The PDK used here is IHP SG13G2 with a modified .lib file: the timing, capacitance and power values were changed, while the .lef, .gds and wire RC files are unchanged. All results below are for the modified .lib, and differ from what the original PDK gives.

===== src/rtl/seg_pkg.sv =====
// Shared types and constants for the multiplexed seven-segment display driver.
// Glyph patterns are active-high, bit order {a,b,c,d,e,f,g}.
package seg_pkg;

    typedef enum logic {
        BLANK,
        SHOW
    } state_t;

    localparam logic [6:0] GLYPH [16] = '{
        7'h7E, 7'h30, 7'h6D, 7'h79,  // 0 1 2 3
        7'h33, 7'h5B, 7'h5F, 7'h70,  // 4 5 6 7
        7'h7F, 7'h7B, 7'h77, 7'h1F,  // 8 9 A b
        7'h4E, 7'h3D, 7'h4F, 7'h47   // C d E F
    };

    localparam logic [6:0] SEG_OFF = 7'h00;

endpackage


===== src/rtl/seven_seg_decoder.sv =====
// Hex nibble to active-high seven-segment pattern; polarity is applied by the caller.
module seven_seg_decoder
    import seg_pkg::*;
(
    input  logic [3:0] hex,
    output logic [6:0] pattern
);

    always_comb begin
        pattern = GLYPH[hex];
    end

endmodule


===== src/rtl/seg_mux_driver.sv =====
// Time-multiplexed N-digit seven-segment scanner with dead-time, per-digit blanking
// and decimal points. All outputs are registered.
module seg_mux_driver
    import seg_pkg::*;
#(
    parameter int unsigned NUM_DIGITS     = 2,
    parameter int unsigned SHOW_CYCLES    = 5400,
    parameter int unsigned BLANK_CYCLES   = 600,
    parameter bit          SEG_ACTIVE_LOW = 1'b1,
    parameter bit          EN_ACTIVE_LOW  = 1'b1
) (
    input  logic                    clk,
    input  logic                    reset,
    input  logic [4*NUM_DIGITS-1:0] digits,
    input  logic [NUM_DIGITS-1:0]   digit_blank,
    input  logic [NUM_DIGITS-1:0]   dp,
    output logic [6:0]              seg,
    output logic                    dp_out,
    output logic [NUM_DIGITS-1:0]   en,
    output logic                    frame_tick
);

    localparam int unsigned CntSpanA = (SHOW_CYCLES > BLANK_CYCLES) ? SHOW_CYCLES : BLANK_CYCLES;
    localparam int unsigned CntSpan  = (CntSpanA > 2) ? CntSpanA : 2;
    localparam int unsigned CW       = $clog2(CntSpan);
    localparam int unsigned IW       = $clog2((NUM_DIGITS > 2) ? NUM_DIGITS : 2);

    localparam logic [CW-1:0] ShowLast  = CW'(SHOW_CYCLES - 1);
    localparam logic [CW-1:0] BlankLast = CW'((BLANK_CYCLES == 0) ? 0 : BLANK_CYCLES - 1);
    localparam logic [IW-1:0] IdxLast   = IW'(NUM_DIGITS - 1);

    localparam logic [6:0]            SegIdle = SEG_ACTIVE_LOW ? ~SEG_OFF : SEG_OFF;
    localparam logic                  DpIdle  = SEG_ACTIVE_LOW;
    localparam logic [NUM_DIGITS-1:0] EnIdle  = EN_ACTIVE_LOW ? {NUM_DIGITS{1'b1}} : '0;

    state_t        state_q, state_d;
    logic [CW-1:0] cnt_q, cnt_d;
    logic [IW-1:0] idx_q, idx_d;
    logic [3:0]    val_q, val_d;
    logic          blank_q, blank_d;
    logic          dpv_q, dpv_d;
    logic          capture, wrap;

    logic [6:0]            pattern;
    logic [6:0]            seg_d;
    logic                  dp_out_d;
    logic [NUM_DIGITS-1:0] en_d;

    always_ff @(posedge clk) begin
        if (reset) begin
            state_q <= BLANK;
            cnt_q   <= '0;
            idx_q   <= '0;
            val_q   <= '0;
            blank_q <= 1'b1;
            dpv_q   <= 1'b0;
        end else begin
            state_q <= state_d;
            cnt_q   <= cnt_d;
            idx_q   <= idx_d;
            val_q   <= val_d;
            blank_q <= blank_d;
            dpv_q   <= dpv_d;
        end
    end

    always_comb begin
        state_d = state_q;
        cnt_d   = cnt_q + 1'b1;
        idx_d   = idx_q;
        capture = 1'b0;
        wrap    = 1'b0;
        unique case (state_q)
            BLANK: begin
                if (BLANK_CYCLES == 0 || cnt_q == BlankLast) begin
                    state_d = SHOW;
                    cnt_d   = '0;
                    capture = 1'b1;
                end
            end
            SHOW: begin
                if (cnt_q == ShowLast) begin
                    cnt_d = '0;
                    wrap  = (idx_q == IdxLast);
                    idx_d = wrap ? '0 : idx_q + 1'b1;
                    // With no dead-time the next digit is captured on this same edge.
                    if (BLANK_CYCLES == 0) begin
                        state_d = SHOW;
                        capture = 1'b1;
                    end else begin
                        state_d = BLANK;
                    end
                end
            end
            default: state_d = BLANK;
        endcase

        val_d   = val_q;
        blank_d = blank_q;
        dpv_d   = dpv_q;
        if (capture) begin
            for (int i = 0; i < NUM_DIGITS; i++) begin
                if (idx_d == IW'(i)) begin
                    val_d   = digits[4*i +: 4];
                    blank_d = digit_blank[i];
                    dpv_d   = dp[i];
                end
            end
        end
    end

    seven_seg_decoder u_decoder (
        .hex     (val_d),
        .pattern (pattern)
    );

    // Outputs are derived from next-state values so the registered pins line up with the state.
    always_comb begin
        seg_d    = SegIdle;
        dp_out_d = DpIdle;
        en_d     = EnIdle;
        if (state_d == SHOW && !blank_d) begin
            seg_d    = SEG_ACTIVE_LOW ? ~pattern : pattern;
            dp_out_d = SEG_ACTIVE_LOW ? ~dpv_d : dpv_d;
            for (int i = 0; i < NUM_DIGITS; i++) begin
                en_d[i] = (idx_d == IW'(i)) ^ EN_ACTIVE_LOW;
            end
        end
    end

    always_ff @(posedge clk) begin
        if (reset) begin
            seg        <= SegIdle;
            dp_out     <= DpIdle;
            en         <= EnIdle;
            frame_tick <= 1'b0;
        end else begin
            seg        <= seg_d;
            dp_out     <= dp_out_d;
            en         <= en_d;
            frame_tick <= wrap;
        end
    end

endmodule


===== config.mk =====
export PLATFORM = ihp-sg13g2
export DESIGN_NAME = seg_mux_driver
export DESIGN_NICKNAME = d
export VERILOG_FILES = /design/src/rtl/seg_pkg.sv /design/src/rtl/seven_seg_decoder.sv /design/src/rtl/seg_mux_driver.sv
export SDC_FILE = /design/constraint.sdc
export NUM_CORES = 1
export LEC_CHECK = 0
export ABC_AREA = 1
export BUFFER_PORTS_ARGS = -buffer_cell sg13g2_buf_2
export CAP_MARGIN = 10
export CORE_AREA = 20 20 103 106
export DETAILED_ROUTE_END_ITERATION = 8
export DIE_AREA = 0 0 123 126
export GPL_ROUTABILITY_DRIVEN = 0
export GPL_TIMING_DRIVEN = 1
export HOLD_SLACK_MARGIN = 0.03
export LIB_FILES = /design/modified/sg13g2_stdcell_typ_1p20V_25C.lib
export PLACE_DENSITY_LB_ADDON = 0.25
export RECOVER_POWER = 50
export SYNTH_ARGS = -nofsm -noshare
export SYNTH_HDL_FRONTEND = slang
export SYNTH_SLANG_ARGS = --single-unit

===== constraint.sdc =====
create_clock -name clk -period 1.9 [get_ports clk]
set_input_delay 0.095 -clock clk [delete_from_list [all_inputs] [get_ports clk]]
set_output_delay 0.095 -clock clk [all_outputs]
set_load 0.02 [all_outputs]

===== ihp-sg13g2_excerpts/config.mk =====
# From ihp-sg13g2/config.mk (excerpt)
# A value set with ?= is a default, which the design's own settings replace.
export DONT_USE_CELLS += \
sg13g2_lgcp_1 \
sg13g2_sighold \
sg13g2_slgcp_1 \
sg13g2_dfrbp_2
export MIN_ROUTING_LAYER    ?= Metal2
export MAX_ROUTING_LAYER    ?= Metal5

===== ihp-sg13g2_excerpts/tech.lef =====
# From ihp-sg13g2/lef/sg13g2_tech.lef (excerpt)
LAYER Metal1
  TYPE ROUTING ;
  DIRECTION HORIZONTAL ;
  PITCH 0.42 ;
  WIDTH 0.16 ;
END Metal1
LAYER Metal2
  TYPE ROUTING ;
  DIRECTION VERTICAL ;
  PITCH 0.48 ;
  WIDTH 0.20 ;
END Metal2
LAYER Metal3
  TYPE ROUTING ;
  DIRECTION HORIZONTAL ;
  PITCH 0.42 ;
  WIDTH 0.20 ;
END Metal3
LAYER Metal4
  TYPE ROUTING ;
  DIRECTION VERTICAL ;
  PITCH 0.48 ;
  WIDTH 0.20 ;
END Metal4
LAYER Metal5
  TYPE ROUTING ;
  DIRECTION HORIZONTAL ;
  PITCH 0.42 ;
  WIDTH 0.20 ;
END Metal5
# From ihp-sg13g2/lef/sg13g2_stdcell.lef (excerpt)
SITE CoreSite
  CLASS CORE ;
  SIZE 0.48 BY 3.78 ;
END CoreSite

===== ihp-sg13g2_excerpts/setRC.tcl =====
# From ihp-sg13g2/setRC.tcl (excerpt)
# Resistance in kohm and capacitance in pF, per um of wire. Final timing uses extracted values instead.
set_layer_rc -layer Metal2 -resistance 2.53519E-03 -capacitance 1.69121E-04
set_layer_rc -layer Metal3 -resistance 1.54329E-03 -capacitance 1.82832E-04
set_layer_rc -layer Metal4 -resistance 6.31424E-04 -capacitance 1.66454E-04
set_layer_rc -layer Metal5 -resistance 6.84051E-04 -capacitance 8.57431E-05
set_wire_rc -signal -resistance 2.07259E-03 -capacitance 1.73072E-04
set_wire_rc -clock -resistance 2.48603E-03 -capacitance 1.44812E-04

===== ihp-sg13g2_excerpts/modified/cells.lib =====
/* modified .lib (not the original values) */
/* An excerpt, not the whole library; the values are the modified ones that the flow read. Cells:
   for some kinds of gate, the type with the most total area after synthesis (run 1). It also covers
   part of the worst setup path after synthesis (run 1). Some of that path's arcs have their delay
   table, with only the index points near the path's slews and loads. The other tables are samples,
   cut to their first index points. Other cells, attributes and tables are omitted. */
/* /design/modified/sg13g2_stdcell_typ_1p20V_25C.lib (modified) */
library (sg13g2_stdcell_typ_1p20V_25C) {
  delay_model : table_lookup;
  capacitive_load_unit (1,pf);
  leakage_power_unit : "1pW";
  time_unit : "1ns";
  voltage_unit : "1V";
  input_threshold_pct_fall : 50;
  input_threshold_pct_rise : 50;
  nom_voltage : 1.2;
  output_threshold_pct_fall : 50;
  output_threshold_pct_rise : 50;
  slew_lower_threshold_pct_fall : 20;
  slew_lower_threshold_pct_rise : 20;
  slew_upper_threshold_pct_fall : 80;
  slew_upper_threshold_pct_rise : 80;
  power_lut_template (POWER_7x7ds1) {
    variable_1 : input_transition_time;
    variable_2 : total_output_net_capacitance;
  }
  lu_table_template (TIMING_DELAY_7x7ds1) {
    variable_1 : input_net_transition;
    variable_2 : total_output_net_capacitance;
  }
  power_lut_template (passive_POWER_7x1ds1) {
    variable_1 : input_transition_time;
  }
  cell (sg13g2_a21oi_1) {
    area : 9.072;
    cell_leakage_power : 68.6862;
    pin (Y) {
      direction : "output";
      function : "!((A1*A2)+B1)";
      timing () {
        related_pin : "A1";
        timing_sense : negative_unate;
        timing_type : combinational;
        cell_rise (TIMING_DELAY_7x7ds1) {
          index_1 ("0.0186, 0.0966, 0.174");
          index_2 ("0.001, 0.0234");
          values ( \
            "0.0619215, 0.235888", \
            "0.0958951, 0.278734", \
            "0.114492, 0.314757" \
          );
        }
      }
    }
    pin (A1) {
      direction : "input";
      capacitance : 0.00295364;
    }
    pin (A2) {
      direction : "input";
      capacitance : 0.0029885;
    }
    pin (B1) {
      direction : "input";
      capacitance : 0.00282072;
    }
  }
  cell (sg13g2_and2_1) {
    area : 9.072;
    cell_leakage_power : 72.9333;
    pin (X) {
      direction : "output";
      function : "(A*B)";
      timing () {
        related_pin : "A";
        timing_sense : positive_unate;
        timing_type : combinational;
        cell_rise (TIMING_DELAY_7x7ds1) {
          index_1 ("0.0186, 0.0966, 0.174");
          index_2 ("0.001, 0.0234, 0.039");
          values ( \
            "0.0749162, 0.152643, 0.202027", \
            "0.111291, 0.190117, 0.239415", \
            "0.13516, 0.21492, 0.264474" \
          );
        }
      }
    }
    pin (A) {
      direction : "input";
      capacitance : 0.00259341;
    }
    pin (B) {
      direction : "input";
      capacitance : 0.00258684;
    }
  }
  cell (sg13g2_buf_8) {
    area : 23.5872;
    cell_leakage_power : 290.93;
    pin (X) {
      direction : "output";
      function : "A";
      timing () {
        related_pin : "A";
        timing_sense : positive_unate;
        timing_type : combinational;
        cell_fall (TIMING_DELAY_7x7ds1) {
          index_1 ("0.0966, 0.174");
          index_2 ("0.001, 0.1872");
          values ( \
            "0.124246, 0.207019", \
            "0.154922, 0.240379" \
          );
        }
      }
    }
    pin (A) {
      direction : "input";
      capacitance : 0.00830881;
    }
  }
  cell (sg13g2_dfrbpq_1) {
    area : 48.9888;
    cell_leakage_power : 224.627;
    pin (Q) {
      direction : "output";
      function : "IQ";
      timing () {
        related_pin : "CLK";
        timing_sense : non_unate;
        timing_type : rising_edge;
        cell_rise (TIMING_DELAY_7x7ds1) {
          index_1 ("0.0186, 0.0966");
          index_2 ("0.001, 0.0234");
          values ( \
            "0.154749, 0.21934", \
            "0.191944, 0.257105" \
          );
        }
      }
    }
    pin (CLK) {
      direction : "input";
      capacitance : 0.00218805;
      internal_power () {
        rise_power (passive_POWER_7x1ds1) {
          index_1 ("0.0186, 0.0966");
          values ( \
            "0.0196633, 0.0189757" \
          );
        }
      }
    }
    pin (D) {
      direction : "input";
      capacitance : 0.0011215;
    }
    pin (RESET_B) {
      direction : "input";
      capacitance : 0.00401846;
    }
    ff (IQ,IQN) {
      clear : "RESET_B'";
      clocked_on : "CLK";
      next_state : "D";
    }
  }
  cell (sg13g2_inv_1) {
    area : 5.4432;
    cell_leakage_power : 23.9412;
    pin (Y) {
      direction : "output";
      function : "!(A)";
    }
    pin (A) {
      direction : "input";
      capacitance : 0.00229396;
    }
  }
  cell (sg13g2_inv_2) {
    area : 7.2576;
    pin (Y) {
      direction : "output";
      function : "!(A)";
      timing () {
        related_pin : "A";
        timing_sense : negative_unate;
        timing_type : combinational;
        cell_rise (TIMING_DELAY_7x7ds1) {
          index_1 ("0.0966, 0.174, 0.3294");
          index_2 ("0.001, 0.0468");
          values ( \
            "0.0467923, 0.176135", \
            "0.0574438, 0.222546", \
            "0.0701593, 0.294801" \
          );
        }
      }
    }
    pin (A) {
      direction : "input";
      capacitance : 0.0045399;
    }
  }
  cell (sg13g2_nand2_1) {
    area : 7.2576;
    cell_leakage_power : 39.8103;
    pin (Y) {
      direction : "output";
      function : "!(A*B)";
      internal_power () {
        related_pin : "B";
        rise_power (POWER_7x7ds1) {
          index_1 ("0.0186, 0.0966, 0.174");
          index_2 ("0.001, 0.0234");
          values ( \
            "0.0036253, 0.0038995", \
            "0.00334178, 0.00364651", \
            "0.003558, 0.0035319" \
          );
        }
      }
    }
    pin (A) {
      direction : "input";
      capacitance : 0.00334768;
    }
    pin (B) {
      direction : "input";
      capacitance : 0.00345462;
    }
  }
  cell (sg13g2_nand2_2) {
    area : 10.8864;
    pin (Y) {
      direction : "output";
      function : "!(A*B)";
      timing () {
        related_pin : "A";
        timing_sense : negative_unate;
        timing_type : combinational;
        cell_rise (TIMING_DELAY_7x7ds1) {
          index_1 ("0.0186, 0.0966, 0.174");
          index_2 ("0.001, 0.0468");
          values ( \
            "0.0251471, 0.106633", \
            "0.0479354, 0.159103", \
            "0.0589463, 0.200444" \
          );
        }
        cell_fall (TIMING_DELAY_7x7ds1) {
          index_1 ("0.0186, 0.0966, 0.174");
          index_2 ("0.001, 0.0468, 0.078");
          values ( \
            "0.0341436, 0.158039, 0.239832", \
            "0.059857, 0.208959, 0.291745", \
            "0.0743651, 0.253187, 0.341052" \
          );
        }
      }
    }
    pin (A) {
      direction : "input";
      capacitance : 0.00648628;
    }
    pin (B) {
      direction : "input";
      capacitance : 0.00662723;
    }
  }
  cell (sg13g2_nor2_1) {
    area : 7.2576;
    cell_leakage_power : 44.7787;
    pin (Y) {
      direction : "output";
      function : "!(A+B)";
    }
    pin (A) {
      direction : "input";
      capacitance : 0.00234132;
    }
    pin (B) {
      direction : "input";
      capacitance : 0.00224768;
    }
  }
  cell (sg13g2_nor2_2) {
    area : 10.8864;
    pin (Y) {
      direction : "output";
      function : "!(A+B)";
      timing () {
        related_pin : "A";
        timing_sense : negative_unate;
        timing_type : combinational;
        cell_rise (TIMING_DELAY_7x7ds1) {
          index_1 ("0.0966, 0.174");
          index_2 ("0.001, 0.0234, 0.039");
          values ( \
            "0.0953467, 0.208085, 0.278238", \
            "0.113377, 0.24431, 0.318554" \
          );
        }
      }
    }
    pin (A) {
      direction : "input";
      capacitance : 0.00446856;
    }
    pin (B) {
      direction : "input";
      capacitance : 0.00431533;
    }
  }
  cell (sg13g2_o21ai_1) {
    area : 9.072;
    cell_leakage_power : 73.4512;
    pin (Y) {
      direction : "output";
      function : "!((A1+A2)*B1)";
      timing () {
        related_pin : "A2";
        timing_sense : negative_unate;
        timing_type : combinational;
        cell_rise (TIMING_DELAY_7x7ds1) {
          index_1 ("0.0186, 0.0966");
          index_2 ("0.001, 0.0234, 0.039");
          values ( \
            "0.0538051, 0.199055, 0.297837", \
            "0.0808656, 0.231833, 0.330939" \
          );
        }
      }
      internal_power () {
        related_pin : "B1";
        rise_power (POWER_7x7ds1) {
          index_1 ("0.0186, 0.0966, 0.174");
          index_2 ("0.001, 0.0234");
          values ( \
            "0.00324514, 0.00422923", \
            "0.00295126, 0.00377696", \
            "0.00323539, 0.00349977" \
          );
        }
      }
    }
    pin (A1) {
      direction : "input";
      capacitance : 0.00357384;
    }
    pin (A2) {
      direction : "input";
      capacitance : 0.00354104;
    }
    pin (B1) {
      direction : "input";
      capacitance : 0.00340221;
    }
  }
  cell (sg13g2_or2_1) {
    area : 9.072;
    cell_leakage_power : 54.0006;
    pin (X) {
      direction : "output";
      function : "(A+B)";
      timing () {
        related_pin : "A";
        timing_sense : positive_unate;
        timing_type : combinational;
        cell_rise (TIMING_DELAY_7x7ds1) {
          index_1 ("0.0186, 0.0966");
          index_2 ("0.001, 0.0234, 0.039");
          values ( \
            "0.0890594, 0.193299, 0.261923", \
            "0.147778, 0.252844, 0.321552" \
          );
        }
      }
    }
    pin (A) {
      direction : "input";
      capacitance : 0.00244406;
    }
    pin (B) {
      direction : "input";
      capacitance : 0.00227415;
    }
  }
  cell (sg13g2_tiehi) {
    area : 7.2576;
    cell_leakage_power : 29.033;
    pin (L_HI) {
      direction : "output";
      function : "1";
    }
  }
  cell (sg13g2_xnor2_1) {
    area : 14.5152;
    cell_leakage_power : 107.122;
    pin (Y) {
      direction : "output";
      function : "!(A^B)";
      timing () {
        related_pin : "A";
        timing_sense : non_unate;
        timing_type : combinational;
        cell_rise (TIMING_DELAY_7x7ds1) {
          index_1 ("0.0186, 0.0966, 0.174");
          index_2 ("0.001, 0.0234, 0.039");
          values ( \
            "0.0826821, 0.283351, 0.420047", \
            "0.124545, 0.332246, 0.469496", \
            "0.150552, 0.374478, 0.512913" \
          );
        }
      }
    }
    pin (A) {
      direction : "input";
      capacitance : 0.00494718;
    }
    pin (B) {
      direction : "input";
      capacitance : 0.00447771;
    }
  }
}

Results with the modified .lib:
[Yosys cells after proc, flatten, opt, wreduce, memory -nomap -nowiden]
Memory sizes are Yosys's and may differ from the RTL's.
Cells that the tools add are included.
Word-level totals
  bits in latches: 0
  memory bits (writable): 0
  register bits after elaboration: 32
  bits in read-only memories: 112
  output and inout port bits: 11
  logic and storage cells: 45
  memories kept: 1
Memories
  (no name shown): words 16, bits a word 7, rd ports 1, clocked after Yosys merged registers in 0, write ports 0, RTL line seven_seg_decoder.sv:10  | pattern = GLYPH[hex];
Operators by class
  add/sub/neg operators: 2
  mux-type cells: 18
  multiply operators: 0
  magnitude comparators: 1
  eq/ne operators: 2
  div/mod/pow operators: 0
  reduce and logical (&&, ||, !) cells: 4
  shift operators: 0
  bitwise operators: 7
Operators by type and width (number)
  $mux W13: 2
  $pmux W13 S2: 1
  $mux W7: 2
  $add A13 B1 Y13 const B: 1
  $eq A13 B10 Y1 const B: 1
  $eq A13 B13 Y1 const B: 1
  $mux W1: 10
  $mux W4: 2
  $not A7 Y7: 1
  $ge A5 B5 Y1 const B: 1
  $not A1 Y1: 5
  $not A4 Y5: 1
  $reduce_or A3 Y1: 1
  $pmux W1 S2: 1
  $reduce_or A2 Y1: 1
  $add A1 B1 Y1 const B: 1
  $logic_and A1 B1 Y1: 1
  $logic_not A1 Y1: 1

[Depth between registers and ports, before layout]
Gate-level depths: netlist (run 1).
  depth after elaboration: 11
  gate-level depth with buffers: 16
  depth with buffers taken out: 15

[By module]
From an unflattened synthesis (run 1), not the netlist that was laid out.
Second synthesis, totals
  cells, all modules: 210
  area, all modules: 3109.9 µm²
By module, submodules not included
  seg_mux_driver: area an instance 2767.0 µm², cells an instance 174, instances 1
  seven_seg_decoder: area an instance 342.9 µm², cells an instance 36, instances 1

[Worst setup path after synthesis (run 1)]
OpenSTA, ideal clock, no wires.
  path type: reg-to-reg
  start: register cnt_q[0]
  end: register seg[0]
  arrival: 1725 ps
  slack: 50 ps
  data required time: 1775 ps
  stages on the path, launching flop included: 14
  path through: dfrbpq_1 -> nand3_1 -> nor2_2 -> nand2_2 -> o21ai_1 -> nand2_2 -> buf_8 -> nand2_2 -> nand2_2 -> o21ai_1 -> nand2_2 -> inv_2 -> nand3_1 -> nand3_1
Between the ends
  word-level cells in the longest chain between the ends: 10
  elaborated cells on any way between the ends: 21
  classes of those cells: eq/ne (2); mux (12); bitwise (3); reduce/logical (3); memory (1)
RTL lines
  start: declaration: RTL line seg_mux_driver.sv:37  | logic [CW-1:0] cnt_q, cnt_d;
  start signal: assignment: RTL line seg_mux_driver.sv:59  | cnt_q <= cnt_d;
  $eq A13 B13 Y1: RTL line seg_mux_driver.sv:82  | if (cnt_q == ShowLast) begin
  $mux W1: RTL line seg_mux_driver.sv:82
  $mux W1: RTL line seg_mux_driver.sv:73  | unique case (state_q)
  $mux W4: RTL line seg_mux_driver.sv:103  | if (idx_d == IW'(i)) begin
  $mux W4: RTL line seg_mux_driver.sv:101  | if (capture) begin
  $not A4 Y5 (not written as such): RTL line seven_seg_decoder.sv:10
  $mem_v2 Z16 W7
  $mux W7 (not written as such) (2 in a row): RTL line seven_seg_decoder.sv:10
  $not A7 Y7: RTL line seg_mux_driver.sv:123  | seg_d = SEG_ACTIVE_LOW ? ~pattern : pattern;
  end signal: assignment: RTL line seg_mux_driver.sv:133  | seg <= SegIdle;
  end signal: assignment: RTL line seg_mux_driver.sv:138  | seg <= seg_d;
  end: declaration: RTL line seg_mux_driver.sv:17  | output logic [6:0] seg,
Several ways; a longest one is shown, not always the timed one. The select of a mux whose other input is x is not followed.
A chain may end at the register's enable or synchronous reset.

[Final worst setup path (run 1)]
  start: register cnt_q[3]
  end: register seg[3]
The elaborated chain is that of the path after synthesis.

[Cells and area after synthesis (run 1), for the excerpt's cell types]
Cells by type
  dfrbpq_1: number 32, total area 1567.6 µm²
  o21ai_1: number 26, total area 235.9 µm²
  nand2_1: number 28, total area 203.2 µm²
  nor2_1: number 21, total area 152.4 µm²
  nand2_2: number 9, total area 98.0 µm²
  inv_1: number 17, total area 92.5 µm²
  nor2_2: number 6, total area 65.3 µm²
  xnor2_1: number 4, total area 58.1 µm²
  a21oi_1: number 6, total area 54.4 µm²
  buf_8: number 2, total area 47.2 µm²
  inv_2: number 4, total area 29.0 µm²
  and2_1: number 1, total area 9.1 µm²
  or2_1: number 1, total area 9.1 µm²
  tiehi: number 1, total area 7.3 µm²
  other types (12): number 34, total area 337.4 µm²
  total: number 192, total area 2966.5 µm²

[Slew, load and delay along the worst setup path after synthesis (run 1)]
OpenSTA, ideal clock, no wires.
Launch
  path type: reg-to-reg
  launch clock arrival: 0.0000 ns
Arcs
  dfrbpq_1: timing arc CLK->Q, transitions rise->rise, input transition 0.0000 ns, fanout 4, load capacitance 0.0130 pF, cell delay 0.1804 ns, output arrival 0.1804 ns
  nand3_1: timing arc B->Y, transitions rise->fall, input transition 0.0626 ns, fanout 4, load capacitance 0.0137 pF, cell delay 0.1815 ns, output arrival 0.3619 ns
  nor2_2: timing arc A->Y, transitions fall->rise, input transition 0.1688 ns, fanout 3, load capacitance 0.0123 pF, cell delay 0.1775 ns, output arrival 0.5394 ns
  nand2_2: timing arc B->Y, transitions rise->fall, input transition 0.1264 ns, fanout 3, load capacitance 0.0094 pF, cell delay 0.1039 ns, output arrival 0.6433 ns
  o21ai_1: timing arc A2->Y, transitions fall->rise, input transition 0.0772 ns, fanout 1, load capacitance 0.0069 pF, cell delay 0.1136 ns, output arrival 0.7568 ns
  nand2_2: timing arc B->Y, transitions rise->fall, input transition 0.1018 ns, fanout 5, load capacitance 0.0258 pF, cell delay 0.1475 ns, output arrival 0.9043 ns
  buf_8: timing arc A->X, transitions fall->fall, input transition 0.1156 ns, fanout 10, load capacitance 0.0332 pF, cell delay 0.1462 ns, output arrival 1.0505 ns
  nand2_2: timing arc A->Y, transitions fall->rise, input transition 0.0388 ns, fanout 1, load capacitance 0.0066 pF, cell delay 0.0419 ns, output arrival 1.0924 ns
  nand2_2: timing arc A->Y, transitions rise->fall, input transition 0.0336 ns, fanout 1, load capacitance 0.0033 pF, cell delay 0.0457 ns, output arrival 1.1381 ns
  o21ai_1: timing arc A2->Y, transitions fall->rise, input transition 0.0318 ns, fanout 6, load capacitance 0.0239 pF, cell delay 0.2075 ns, output arrival 1.3456 ns
  nand2_2: timing arc B->Y, transitions rise->fall, input transition 0.2449 ns, fanout 4, load capacitance 0.0144 pF, cell delay 0.1492 ns, output arrival 1.4948 ns
  inv_2: timing arc A->Y, transitions fall->rise, input transition 0.1094 ns, fanout 2, load capacitance 0.0070 pF, cell delay 0.0664 ns, output arrival 1.5613 ns
  nand3_1: timing arc A->Y, transitions rise->fall, input transition 0.0530 ns, fanout 1, load capacitance 0.0033 pF, cell delay 0.0858 ns, output arrival 1.6471 ns
  nand3_1: timing arc C->Y, transitions fall->rise, input transition 0.1022 ns, fanout 1, load capacitance 0.0011 pF, cell delay 0.0780 ns, output arrival 1.7251 ns
At the end point
  arrival: 1.7251 ns
  data required time: 1.7754 ns
  slack: 0.0503 ns

Results with the modified .lib:
==> flow_metrics.py, run 1 <==
metrics = {
    "critical_path": {
        "element_type_at_the_critical_path_end": "register",
        "criticalPathCategory": "register to register",
        "crit_fanout": 8,
        "worst_ep_arrival_time_ps": 2160,
        "crit_path_start_kind": "register",
        "critical_path_required_ps": 2060,
    },
    "cts": {
        "cts_made_buffers": 9,
        "clkSinkCount": 32,
        "clock-root-buffer": "buf_4",
        "holdBufCountCts": 0,
        "cts-htree-levels": 3,
        "path_clk_slew_ps": 50,
        "tritoncts": "built",
        "insertion_delay_ps": 280,
        "cts_max_path_buffers": 2,
    },
    "status": {
        "failed_checks": "setup timing",
        "status": "complete, but fails checks",
    },
    "power": {
        "p_sw_share_pct": 7.49,
        "worst_ir_drop_vdd_mv": 3.88,
        "power.sequential.fraction_pct": 78.1,
        "cellPowerDensity_nw_per_um2": 475,
        "power.switching_uw": 150,
        "comb_power_share_pct": 2.0,
        "clock_power_share_pct": 19.8,
        "total_leakage_power_nw": 87.8,
        "p_int_mw": 1.86,
    },
    "routing": {
        "detail_route.drc_violations": 0,
        "drt_iter0_markers": 76,
        "route.vias.total": 1603,
        "antenna_violation_net_count_after_detailed_routing": 0,
        "metal3_wirelength_um": 2450,
        "wirelength_metal2_um": 3290,
        "metal4WireLength_um": 209,
        "routed_wire_length_per_instance_um": 17.9,
        "routed_via_density": 4.83,
        "count_of_tritonroute_iterations_in_the_first_routing_pass": 4,
        "wirelength_um": 5950,
    },
    "synthesis": {
        "ys_warn_count": 1,
        "synth_most_common_cell": "dfrbpq_1",
        "synth.yosys.seq_area_share_pct": 52.8,
        "synthDistinctLibCells": 26,
        "synthTopCellsByCount": "32 x dfrbpq_1, 28 x nand2_1, 26 x o21ai_1, 21 x nor2_1, 17 x inv_1",
        "synth_area_leader_cell": "dfrbpq_1",
        "synth_area_per_cell_um2": 15.5,
        "yosys_reg_bits": 32,
        "syn_inst": 192,
        "synth.top_cells.by_area": "dfrbpq_1 53%, o21ai_1 8.0%, nand2_1 6.9%",
        "synth_area_um2": 2970,
        "yosys.area.top_type_share_pct": 52.8,
        "synth_top_flop_cell": "dfrbpq_1",
    },
    "grt": {
        "grt.overflow.total": 0,
        "first_global_vias": 1682,
        "grt_antenna_before_repair": 0,
        "grt_max_degree": 9,
        "overall_global_routing_usage_pct": 5.74,
        "grt_pass1_wl_um": 9930,
    },
    "hold_path": {
        "hold_path.class": "primary input to register",
    },
    "sta": {
        "finalMaxSlewViolations": 0,
        "finalClockSkew_ps": 8.28,
        "post-route-period-util_pct": 105,
        "rsz0062_at_grt": "yes",
        "max_slew.worst_pin.slew_ps": 250,
        "drv_fanout": 0,
        "min_period_ps": 2000,
        "clock.fmax_ghz": 0.499,
        "setup_viol": 10,
        "timing.max_slew.rel_slack_pct": 90.0,
        "layout_setup_ws_ps": -104,
        "final_hold_viol_count": 0,
        "whs_ps": 130,
        "finalSetupTns_ps": -651,
    },
    "final_layout": {
        "insertedDiodeCount": 0,
        "layout.nets": 348,
        "drive_gt1_share_pct": 22.3,
        "syn2layout_area_growth_pct": 42.3,
        "final_core_utilization_pct": 61.5,
    },
    "place": {
        "dp.final_hpwl_um": 4320,
        "io_buffer_count": 24,
        "pre_cts_slack_ps": -138,
    },
    "floorplan": {
        "floorplan.io_pins": 25,
        "row_count": 22,
        "die-width_um": 123,
        "floorplan.die_area_um2": 15500,
        "placeableCoreArea_um2": 6870,
        "taps": 0,
        "initial_core_utilization_pct": 43.2,
        "die_height_um": 126,
    },
    "run": {
        "drv.max_cap_violation_count": 0,
    },
}
## power by group through the flow
stage	clock network [mW]	registers (mW)	logic, mW
final	0.398	1.57	0.0405
after global routing	0.443	1.56	0.0458
after CTS	0.411	1.57	0.0394
after detailed placement	0	1.59	0.0391
after global placement	0	1.59	0.0390
after floorplan	0	1.59	0.0163
## sequential cells by signal, summed over array words and instances, names as in the netlist
name and count:
blank_q 1, cnt_q 13, dp_out 1, dpv_q 1
en 2, frame_tick 1, idx_q 1, seg 7
state_q 1, val_q 4
## layer usage
metal / vias up / GRT usage (%) / part of all wire [%]
Metal1: 895 / - / -
Metal2: 677 / 15.7 / 55
Metal3: 31 / 8.06 / 41
Metal4: 0 / 0.372 / 3.5
Metal5: - / 0 / 0
## area by class of cell
| class | count | area [um^2] |
|---|---|---|
| Inverter | 22 | 149 |
| Clock buffer | 9 | 131 |
| Multi-Input combinational cell | 134 | 1250 |
| Fill cell | 406 | 2640 |
| Timing Repair Buffer | 103 | 889 |
| Tie cell | 32 | 232 |
| Sequential cell | 32 | 1570 |
## worst max-delay path: stages (launching register included)
cell	delay, ps
dfrbpq_1	170
inv_2	40
nand3_1	130
nor2_2	170
nand2_2	90
o21ai_1	140
nand2_2	180
buf_8	160
nand2_1	50
nand2_1	70
o21ai_1	230
buf_1	170
nand2_2	70
nand2_1	60
o21ai_1	60
inv_1	60
nand2_1	50
## cell families (layout without fill, tap and decap cells)
group,Yosys count,count (layout),synth area share (%)
other cells,1,32,0.245
simple gates,95,95,27.5
xor+xnor,5,5,2.45
flops,32,32,52.8
buf+inv,25,134,6.36
compound gates,34,34,10.6
## final timing paths
kind              slack (ps)                start                  to  cells past startpoint
hold reg to reg          340   blank_q$_SDFF_PP1_  blank_q$_SDFF_PP1_                      2
setup reg to reg        -100  cnt_q[3]$_SDFF_PP0_   seg[3]$_SDFF_PP1_                     16
hold / removal           130                reset    dpv_q$_SDFF_PP0_                      3
setup / recovery        -100  cnt_q[3]$_SDFF_PP0_   seg[3]$_SDFF_PP1_                     16
## through the flow
step	cell area, um^2	std cells	power [mW]
CTS	4150	330	2.02
finish	4220	332	2.01
global placement	3740	292	1.63
global route	4220	332	2.05
detailed placement	3740	292	1.63
floorplan	3190	223	1.60
## cell usage in the layout, fill, tap and decap left out
cell | Yosys | final
a21o_1 | 1 | 1
a21oi_1 | 6 | 6
buf_1 | 0 | 76
nor2b_1 | 3 | 3
dfrbpq_1 | 32 | 30
or2_1 | 1 | 1
inv_4 | 1 | 1
nor2b_2 | 2 | 2
dfrbpq_2 | 0 | 2
and2_1 | 1 | 1
xnor2_1 | 4 | 4
tiehi | 1 | 32
buf_4 | 0 | 10
xor2_1 | 1 | 1
nand2_2 | 9 | 13
nor3_1 | 1 | 1
buf_2 | 1 | 20
inv_8 | 0 | 1
nand4_1 | 3 | 3
nand2_1 | 28 | 24
a22oi_1 | 1 | 1
nor4_1 | 2 | 1
nand2b_1 | 3 | 3
inv_1 | 17 | 14
o21ai_1 | 26 | 26
nor4_2 | 0 | 1
buf_8 | 2 | 6
inv_2 | 4 | 6
nand3_1 | 15 | 15
nor2_1 | 21 | 15
nor2_2 | 6 | 12
## repair_timing
action / in CTS / in global routing
setup buffers: 29 / 13
resized for setup: 13 / 17
setup endpoints to repair: 12 / 19
pin swaps: 17 / 22
(Power assumes the default switching activity.)
==> run 2, diff against run 1 <==
--- a/config.mk
+++ b/config.mk
@@ -7,10 +7,10 @@
 export LEC_CHECK = 0
 export ABC_AREA = 1
 export BUFFER_PORTS_ARGS = -buffer_cell sg13g2_buf_2
-export CAP_MARGIN = 10
-export CORE_AREA = 20 20 103 106
+export CAP_MARGIN = 15
+export CORE_AREA = 20 20 99 102
 export DETAILED_ROUTE_END_ITERATION = 8
-export DIE_AREA = 0 0 123 126
+export DIE_AREA = 0 0 119 122
 export GPL_ROUTABILITY_DRIVEN = 0
 export GPL_TIMING_DRIVEN = 1
 export HOLD_SLACK_MARGIN = 0.03
Results with the modified .lib:
==> run 2 against run 1 <==
Via count is 4.3% lower. Register-to-register slack better by 60 ps. Critical path depth is 2 lower. Final cell count is 4.8% lower. Largest cell class unchanged. The flow still finishes with violations (setup timing). Sequential power hardly changed. Combinational power hardly changed. Worst hold slack better by 14 ps. Maximum frequency is 3.2% higher.
==> flow_metrics.py, run 2 (same netlist as run 1, synthesis figures left out) <==
metrics = {
    "status": {
        "status": "complete, but fails checks",
        "failed_checks": "setup timing",
    },
    "power": {
        "worst_ir_drop_vdd_mv": 3.99,
        "total_leakage_power_nw": 65.5,
        "cellPowerDensity_nw_per_um2": 495,
    },
    "floorplan": {
        "floorplan.die_area_um2": 14500,
        "die_height_um": 122,
        "row_count": 20,
        "taps": 0,
        "initial_core_utilization_pct": 49.8,
        "floorplan.io_pins": 25,
        "die-width_um": 119,
        "placeableCoreArea_um2": 5950,
    },
    "critical_path": {
        "element_type_at_the_critical_path_end": "register",
        "reg2reg_from": "cnt_q[2]$_SDFF_PP0_",
        "crit_path_start_kind": "register",
        "crit_fanout": 4,
        "criticalPathCategory": "register to register",
        "worst_ep_arrival_time_ps": 2100,
        "crit_path_start": "cnt_q[2]$_SDFF_PP0_",
        "critical_path_required_ps": 2060,
    },
    "cts": {
        "tritoncts": "built",
        "clkSinkCount": 32,
        "insertion_delay_ps": 280,
        "cts-htree-levels": 3,
        "holdBufCountCts": 0,
        "clock-root-buffer": "buf_4",
        "cts_max_path_buffers": 2,
        "path_clk_slew_ps": 50,
        "cts_made_buffers": 9,
    },
    "final_layout": {
        "final_core_utilization_pct": 68.4,
        "mostFrequentLayoutCells": "61 x buf_1, 32 x tiehi, 27 x dfrbpq_1",
        "register_with_the_most_flip_flops": "cnt_q",
        "largest_register_ffs": 13,
        "commonest_non_fill_non_tap_cell_in_the_layout": "buf_1",
        "syn2layout_area_growth_pct": 37.3,
        "largest_registers": "cnt_q: 13 flops, seg: 7 flops, val_q: 4 flops",
        "insertedDiodeCount": 0,
        "num-fill-cells": 313,
        "drive_gt1_share_pct": 25.0,
        "layout.nets": 332,
        "final-instance-count-excl-fill": 316,
    },
    "routing": {
        "wirelength_um": 5540,
        "drt_iter0_markers": 69,
        "routed_wire_length_per_instance_um": 17.5,
        "route.vias.total": 1534,
        "routed_via_density": 4.85,
        "count_of_tritonroute_iterations_in_the_first_routing_pass": 4,
        "antenna_violation_net_count_after_detailed_routing": 0,
        "detail_route.drc_violations": 0,
    },
    "grt": {
        "first_global_vias": 1620,
        "grt_pass1_wl_um": 8820,
        "grt_max_degree": 9,
        "grt_antenna_before_repair": 0,
        "grt.overflow.total": 0,
        "overall_global_routing_usage_pct": 5.66,
    },
    "sta": {
        "setup_viol": 6,
        "layout_setup_ws_ps": -42.4,
        "min_period_ps": 1940,
        "max_slew.worst_pin.slew_ps": 229,
        "clock.fmax_ghz": 0.515,
        "post-route-period-util_pct": 102,
        "finalClockSkew_ps": 8.61,
        "finalMaxSlewViolations": 0,
        "drv_fanout": 0,
        "timing.max_slew.rel_slack_pct": 90.9,
        "rsz0062_at_grt": "yes",
        "final_hold_viol_count": 0,
    },
    "place": {
        "io_buffer_count": 24,
        "place.detailed.instances": 289,
        "dp.final_hpwl_um": 4230,
    },
    "hold_path": {
        "hold_start": "reset",
        "hold_path.class": "primary input to register",
    },
    "run": {
        "drv.max_cap_violation_count": 0,
    },
}
-- run 2: cell count changes in the layout (fill, tap and decap cells not counted), moves of 2 or more --
cell	previous run	this run
buf_1	76	61
buf_2	20	23
buf_8	6	2
dfrbpq_1	30	27
dfrbpq_2	2	5
nand2_1	24	20
nand2_2	13	17
nor2_1	15	17
nor2_2	12	10
-- run 2: path summary, 6_finish.rpt --
path | endpoint | slack [ps] | cells after the start
worst max register to register | seg[3]$_SDFF_PP1_ | -40 | 14
worst max-delay path | seg[3]$_SDFF_PP1_ | -40 | 14
worst min-delay path | cnt_q[11]$_SDFF_PP0_ | 140 | 4
worst min register to register | blank_q$_SDFF_PP1_ | 360 | 2
-- run 2: through the flow --
step / TNS [ps] / worst slack (ps) / hold slack, ps / instance area, um^2 / total power [mW]
after floorplan: 0 / 50.3 / 157 / 3190 / 1.60
after global placement: -729 / -113 / 319 / 3700 / 1.62
after detailed placement: -777 / -129 / 328 / 3700 / 1.62
after CTS: 0 / 2.87 / 137 / 3950 / 2.02
after global routing: -2150 / -233 / 148 / 4070 / 2.06
final: -86.8 / -42.4 / 144 / 4070 / 2.02
-- run 2: report_power, final --
part / switching (mW) / internal (mW) / total [mW]
Sequential: 0.00110 / 1.57 / 1.57
Clock: 0.141 / 0.268 / 0.409
Combinational: 0.0190 / 0.0215 / 0.0405
Total: 0.161 / 1.86 / 2.02
-- run 2: what timing repair did --
action / CTS / global route
resized for setup: 9 / 28
endpoints found under the setup margin: 10 / 17
setup buffers: 13 / 8
pin swaps: 7 / 16
-- run 2: critical path, stage by stage (launching register included) --
cell and delay, ps:
dfrbpq_2 190, nand3_1 130, nor2_2 180, nand2_2 110, o21ai_1 120, nand2_2 110
buf_2 130, nand2_1 50, nand2_1 70, o21ai_1 220, nand2_1 170, buf_1 140
a21oi_1 110, o21ai_1 60, nand2_1 50
-- run 2: area by class of cell --
class | count | area [um^2] | area share (%)
Clock buffer | 9 | 131 | 3.21
Inverter | 22 | 160 | 3.92
Multi-Input combinational cell | 134 | 1260 | 31.0
Sequential cell | 32 | 1580 | 38.7
Tie cell | 32 | 232 | 5.70
Timing Repair Buffer | 87 | 713 | 17.5
-- run 2: per-layer routing --
metal   track usage (%)  wire [um]  vias to the layer above  share of wire (%)
Metal1                -          -                      863                  -
Metal2             14.3       2880                      642                 52
Metal3             9.10       2490                       29                 45
Metal4                0        178                        0                3.2
Metal5                0          0                        -                  0
==> run 3, diff against run 2 <==
--- a/config.mk
+++ b/config.mk
@@ -8,9 +8,9 @@
 export ABC_AREA = 1
 export BUFFER_PORTS_ARGS = -buffer_cell sg13g2_buf_2
 export CAP_MARGIN = 15
-export CORE_AREA = 20 20 99 102
+export CORE_AREA = 20 20 114 89
 export DETAILED_ROUTE_END_ITERATION = 8
-export DIE_AREA = 0 0 119 122
+export DIE_AREA = 0 0 134 109
 export GPL_ROUTABILITY_DRIVEN = 0
 export GPL_TIMING_DRIVEN = 1
 export HOLD_SLACK_MARGIN = 0.03
Results with the modified .lib:
==> run 3 against run 2 <==
The flow still finishes with violations (setup timing). Sequential power about the same. Die area grew 0.61%. Worst hold slack worse by 9.5 ps. First-iteration DRC count up 7.2%. Setup slack worse by 150 ps. Largest cell class unchanged. Highest routed layer unchanged.
==> flow_metrics.py, run 3 (same netlist as run 1, synthesis figures left out) <==
metrics = {
    "status": {
        "status": "complete, but fails checks",
        "failed_checks": "setup timing",
    },
    "cts": {
        "holdBufCountCts": 0,
        "tritoncts": "built",
        "cts-htree-levels": 3,
        "clock-root-buffer": "buf_4",
        "insertion_delay_ps": 290,
        "path_clk_slew_ps": 50,
        "cts_max_path_buffers": 2,
        "clkSinkCount": 32,
        "cts_made_buffers": 9,
    },
    "power": {
        "comb_power_share_pct": 2.0,
        "power.sequential.fraction_pct": 77.7,
        "p_int_mw": 1.86,
        "worst_ir_drop_vdd_mv": 7.24,
        "p_sw_share_pct": 7.95,
        "clock_power_share_pct": 20.3,
        "total_leakage_power_nw": 66.3,
        "power.switching_uw": 160,
        "cellPowerDensity_nw_per_um2": 488,
    },
    "final_layout": {
        "drive_gt1_share_pct": 21.5,
        "num-fill-cells": 310,
        "largest_register_ffs": 13,
        "mostFrequentLayoutCells": "73 x buf_1, 32 x dfrbpq_1, 32 x tiehi",
        "commonest_non_fill_non_tap_cell_in_the_layout": "buf_1",
        "largest_registers": "cnt_q: 13 flops, seg: 7 flops, val_q: 4 flops",
        "layout.nets": 342,
        "syn2layout_area_growth_pct": 39.2,
        "register_with_the_most_flip_flops": "cnt_q",
        "final-instance-count-excl-fill": 326,
        "insertedDiodeCount": 0,
    },
    "grt": {
        "grt_max_degree": 9,
        "grt_antenna_before_repair": 0,
        "overall_global_routing_usage_pct": 5.97,
        "grt_pass1_wl_um": 9550,
        "grt.overflow.total": 0,
        "first_global_vias": 1694,
    },
    "critical_path": {
        "criticalPathCategory": "register to register",
        "worst_r2r_path_depth": 14,
        "element_type_at_the_critical_path_end": "register",
        "capture_point_of_the_worst_reg_to_reg_path": "seg[3]$_SDFF_PP1_",
        "worstSetupEndpoint": "seg[3]$_SDFF_PP1_",
        "flop_to_flop_setup_slack_ps": -190,
        "crit_fanout": 7,
        "crit_path_start_kind": "register",
        "worst_ep_arrival_time_ps": 2250,
        "critical_path_required_ps": 2060,
        "crit_path_start": "cnt_q[0]$_SDFF_PP0_",
        "reg2reg_from": "cnt_q[0]$_SDFF_PP0_",
    },
    "sta": {
        "max_slew.worst_pin.slew_ps": 241,
        "finalMaxSlewViolations": 0,
        "layout_setup_ws_ps": -189,
        "finalClockSkew_ps": 9.64,
        "setup_viol": 9,
        "post-route-period-util_pct": 110,
        "timing.max_slew.rel_slack_pct": 90.4,
        "min_period_ps": 2090,
        "final_hold_viol_count": 0,
        "whs_ps": 134,
        "drv_fanout": 0,
        "rsz0062_at_grt": "yes",
        "clock.fmax_ghz": 0.479,
    },
    "routing": {
        "route.vias.total": 1635,
        "routed_via_density": 5.02,
        "routed_wire_length_per_instance_um": 17.9,
        "wirelength_um": 5840,
        "antenna_violation_net_count_after_detailed_routing": 0,
        "detail_route.drc_violations": 0,
        "drt_iter0_markers": 74,
        "count_of_tritonroute_iterations_in_the_first_routing_pass": 4,
    },
    "place": {
        "pre_cts_slack_ps": -99.2,
        "dp.final_hpwl_um": 4300,
        "io_buffer_count": 24,
        "place.detailed.instances": 283,
    },
    "floorplan": {
        "taps": 0,
        "floorplan.io_pins": 25,
        "die-width_um": 134,
        "placeableCoreArea_um2": 6010,
        "row_count": 17,
        "die_height_um": 109,
        "floorplan.die_area_um2": 14600,
        "initial_core_utilization_pct": 49.3,
    },
    "run": {
        "drv.max_cap_violation_count": 0,
    },
    "hold_path": {
        "hold_path.class": "primary input to register",
    },
}
[run 3: cell count changes in the layout (fill, tap and decap cells not counted), moves of 2 or more]
cell / previous run / this run
nand2_2: 17 / 15
dfrbpq_2: 5 / 0
buf_1: 61 / 73
inv_2: 5 / 7
buf_2: 23 / 20
nand2_1: 20 / 22
dfrbpq_1: 27 / 32
[run 3: power by group through the flow]
stage / clock network [mW] / logic (mW) / registers (mW)
5_1_grt: 0.443 / 0.0461 / 1.56
4_1_cts: 0.417 / 0.0395 / 1.57
3_3_place_gp: 0 / 0.0388 / 1.59
3_5_place_dp: 0 / 0.0387 / 1.59
2_1_floorplan: 0 / 0.0163 / 1.59
6_report: 0.408 / 0.0409 / 1.57
[run 3: worst min-delay path by stage]
stage / from / end / slack [ps] / cells after the start
final: reset / dpv_q$_SDFF_PP0_ / 130 / 3
after global routing: reset / dpv_q$_SDFF_PP0_ / 140 / 3
after CTS: reset / dpv_q$_SDFF_PP0_ / 130 / 3
after detailed placement: blank_q$_SDFF_PP1_ / blank_q$_SDFF_PP1_ / 330 / 2
after global placement: blank_q$_SDFF_PP1_ / blank_q$_SDFF_PP1_ / 320 / 2
after floorplan: reset / cnt_q[0]$_SDFF_PP0_ / 160 / 1
[run 3: area by class of cell]
class / count / area [um^2] / share of cell area (%)
tie cells: 32 / 232 / 5.62
multi-input cells: 134 / 1250 / 30.3
clock buffers: 9 / 131 / 3.16
flip-flops and latches: 32 / 1570 / 38.0
inverters: 22 / 151 / 3.65
repair buffers: 97 / 797 / 19.3
[run 3: worst max-delay path, stage by stage (launching register included)]
cell and delay [ps]:
dfrbpq_1 190, nand3_1 150, nor2_2 200, nand4_1 280, nand2_2 150, buf_8 150
buf_1 110, nor2b_2 50, o21ai_1 140, buf_2 170, nand2_2 90, buf_1 110
a21oi_2 80, o21ai_1 50, nand2_1 50
[run 3: stage by stage]
step                      utilization (%)  TNS (ps)  power [mW]  area (um^2)
after detailed placement             61.4      -448        1.62         3690
after CTS                            66.9     -49.3        2.02         4020
after floorplan                         -         0        1.60         3190
final                                68.7     -1000        2.02         4130
after global placement               61.4      -402        1.62         3690
after global routing                 68.7     -3050        2.05         4130
[run 3: timing repair]
action,4_1_cts,5_1_grt
resized for setup,11,10
setup endpoints to repair,10,17
pin swaps,14,21
setup buffers,22,19
[run 3: metal layers]
layer / GRT usage, % / wire length (um) / vias up
Metal2: 12.7 / 2600 / 703
Metal5: 0 / 0 / -
Metal3: 11.3 / 3040 / 46
Metal4: 0 / 210 / 0
Metal1: - / - / 886
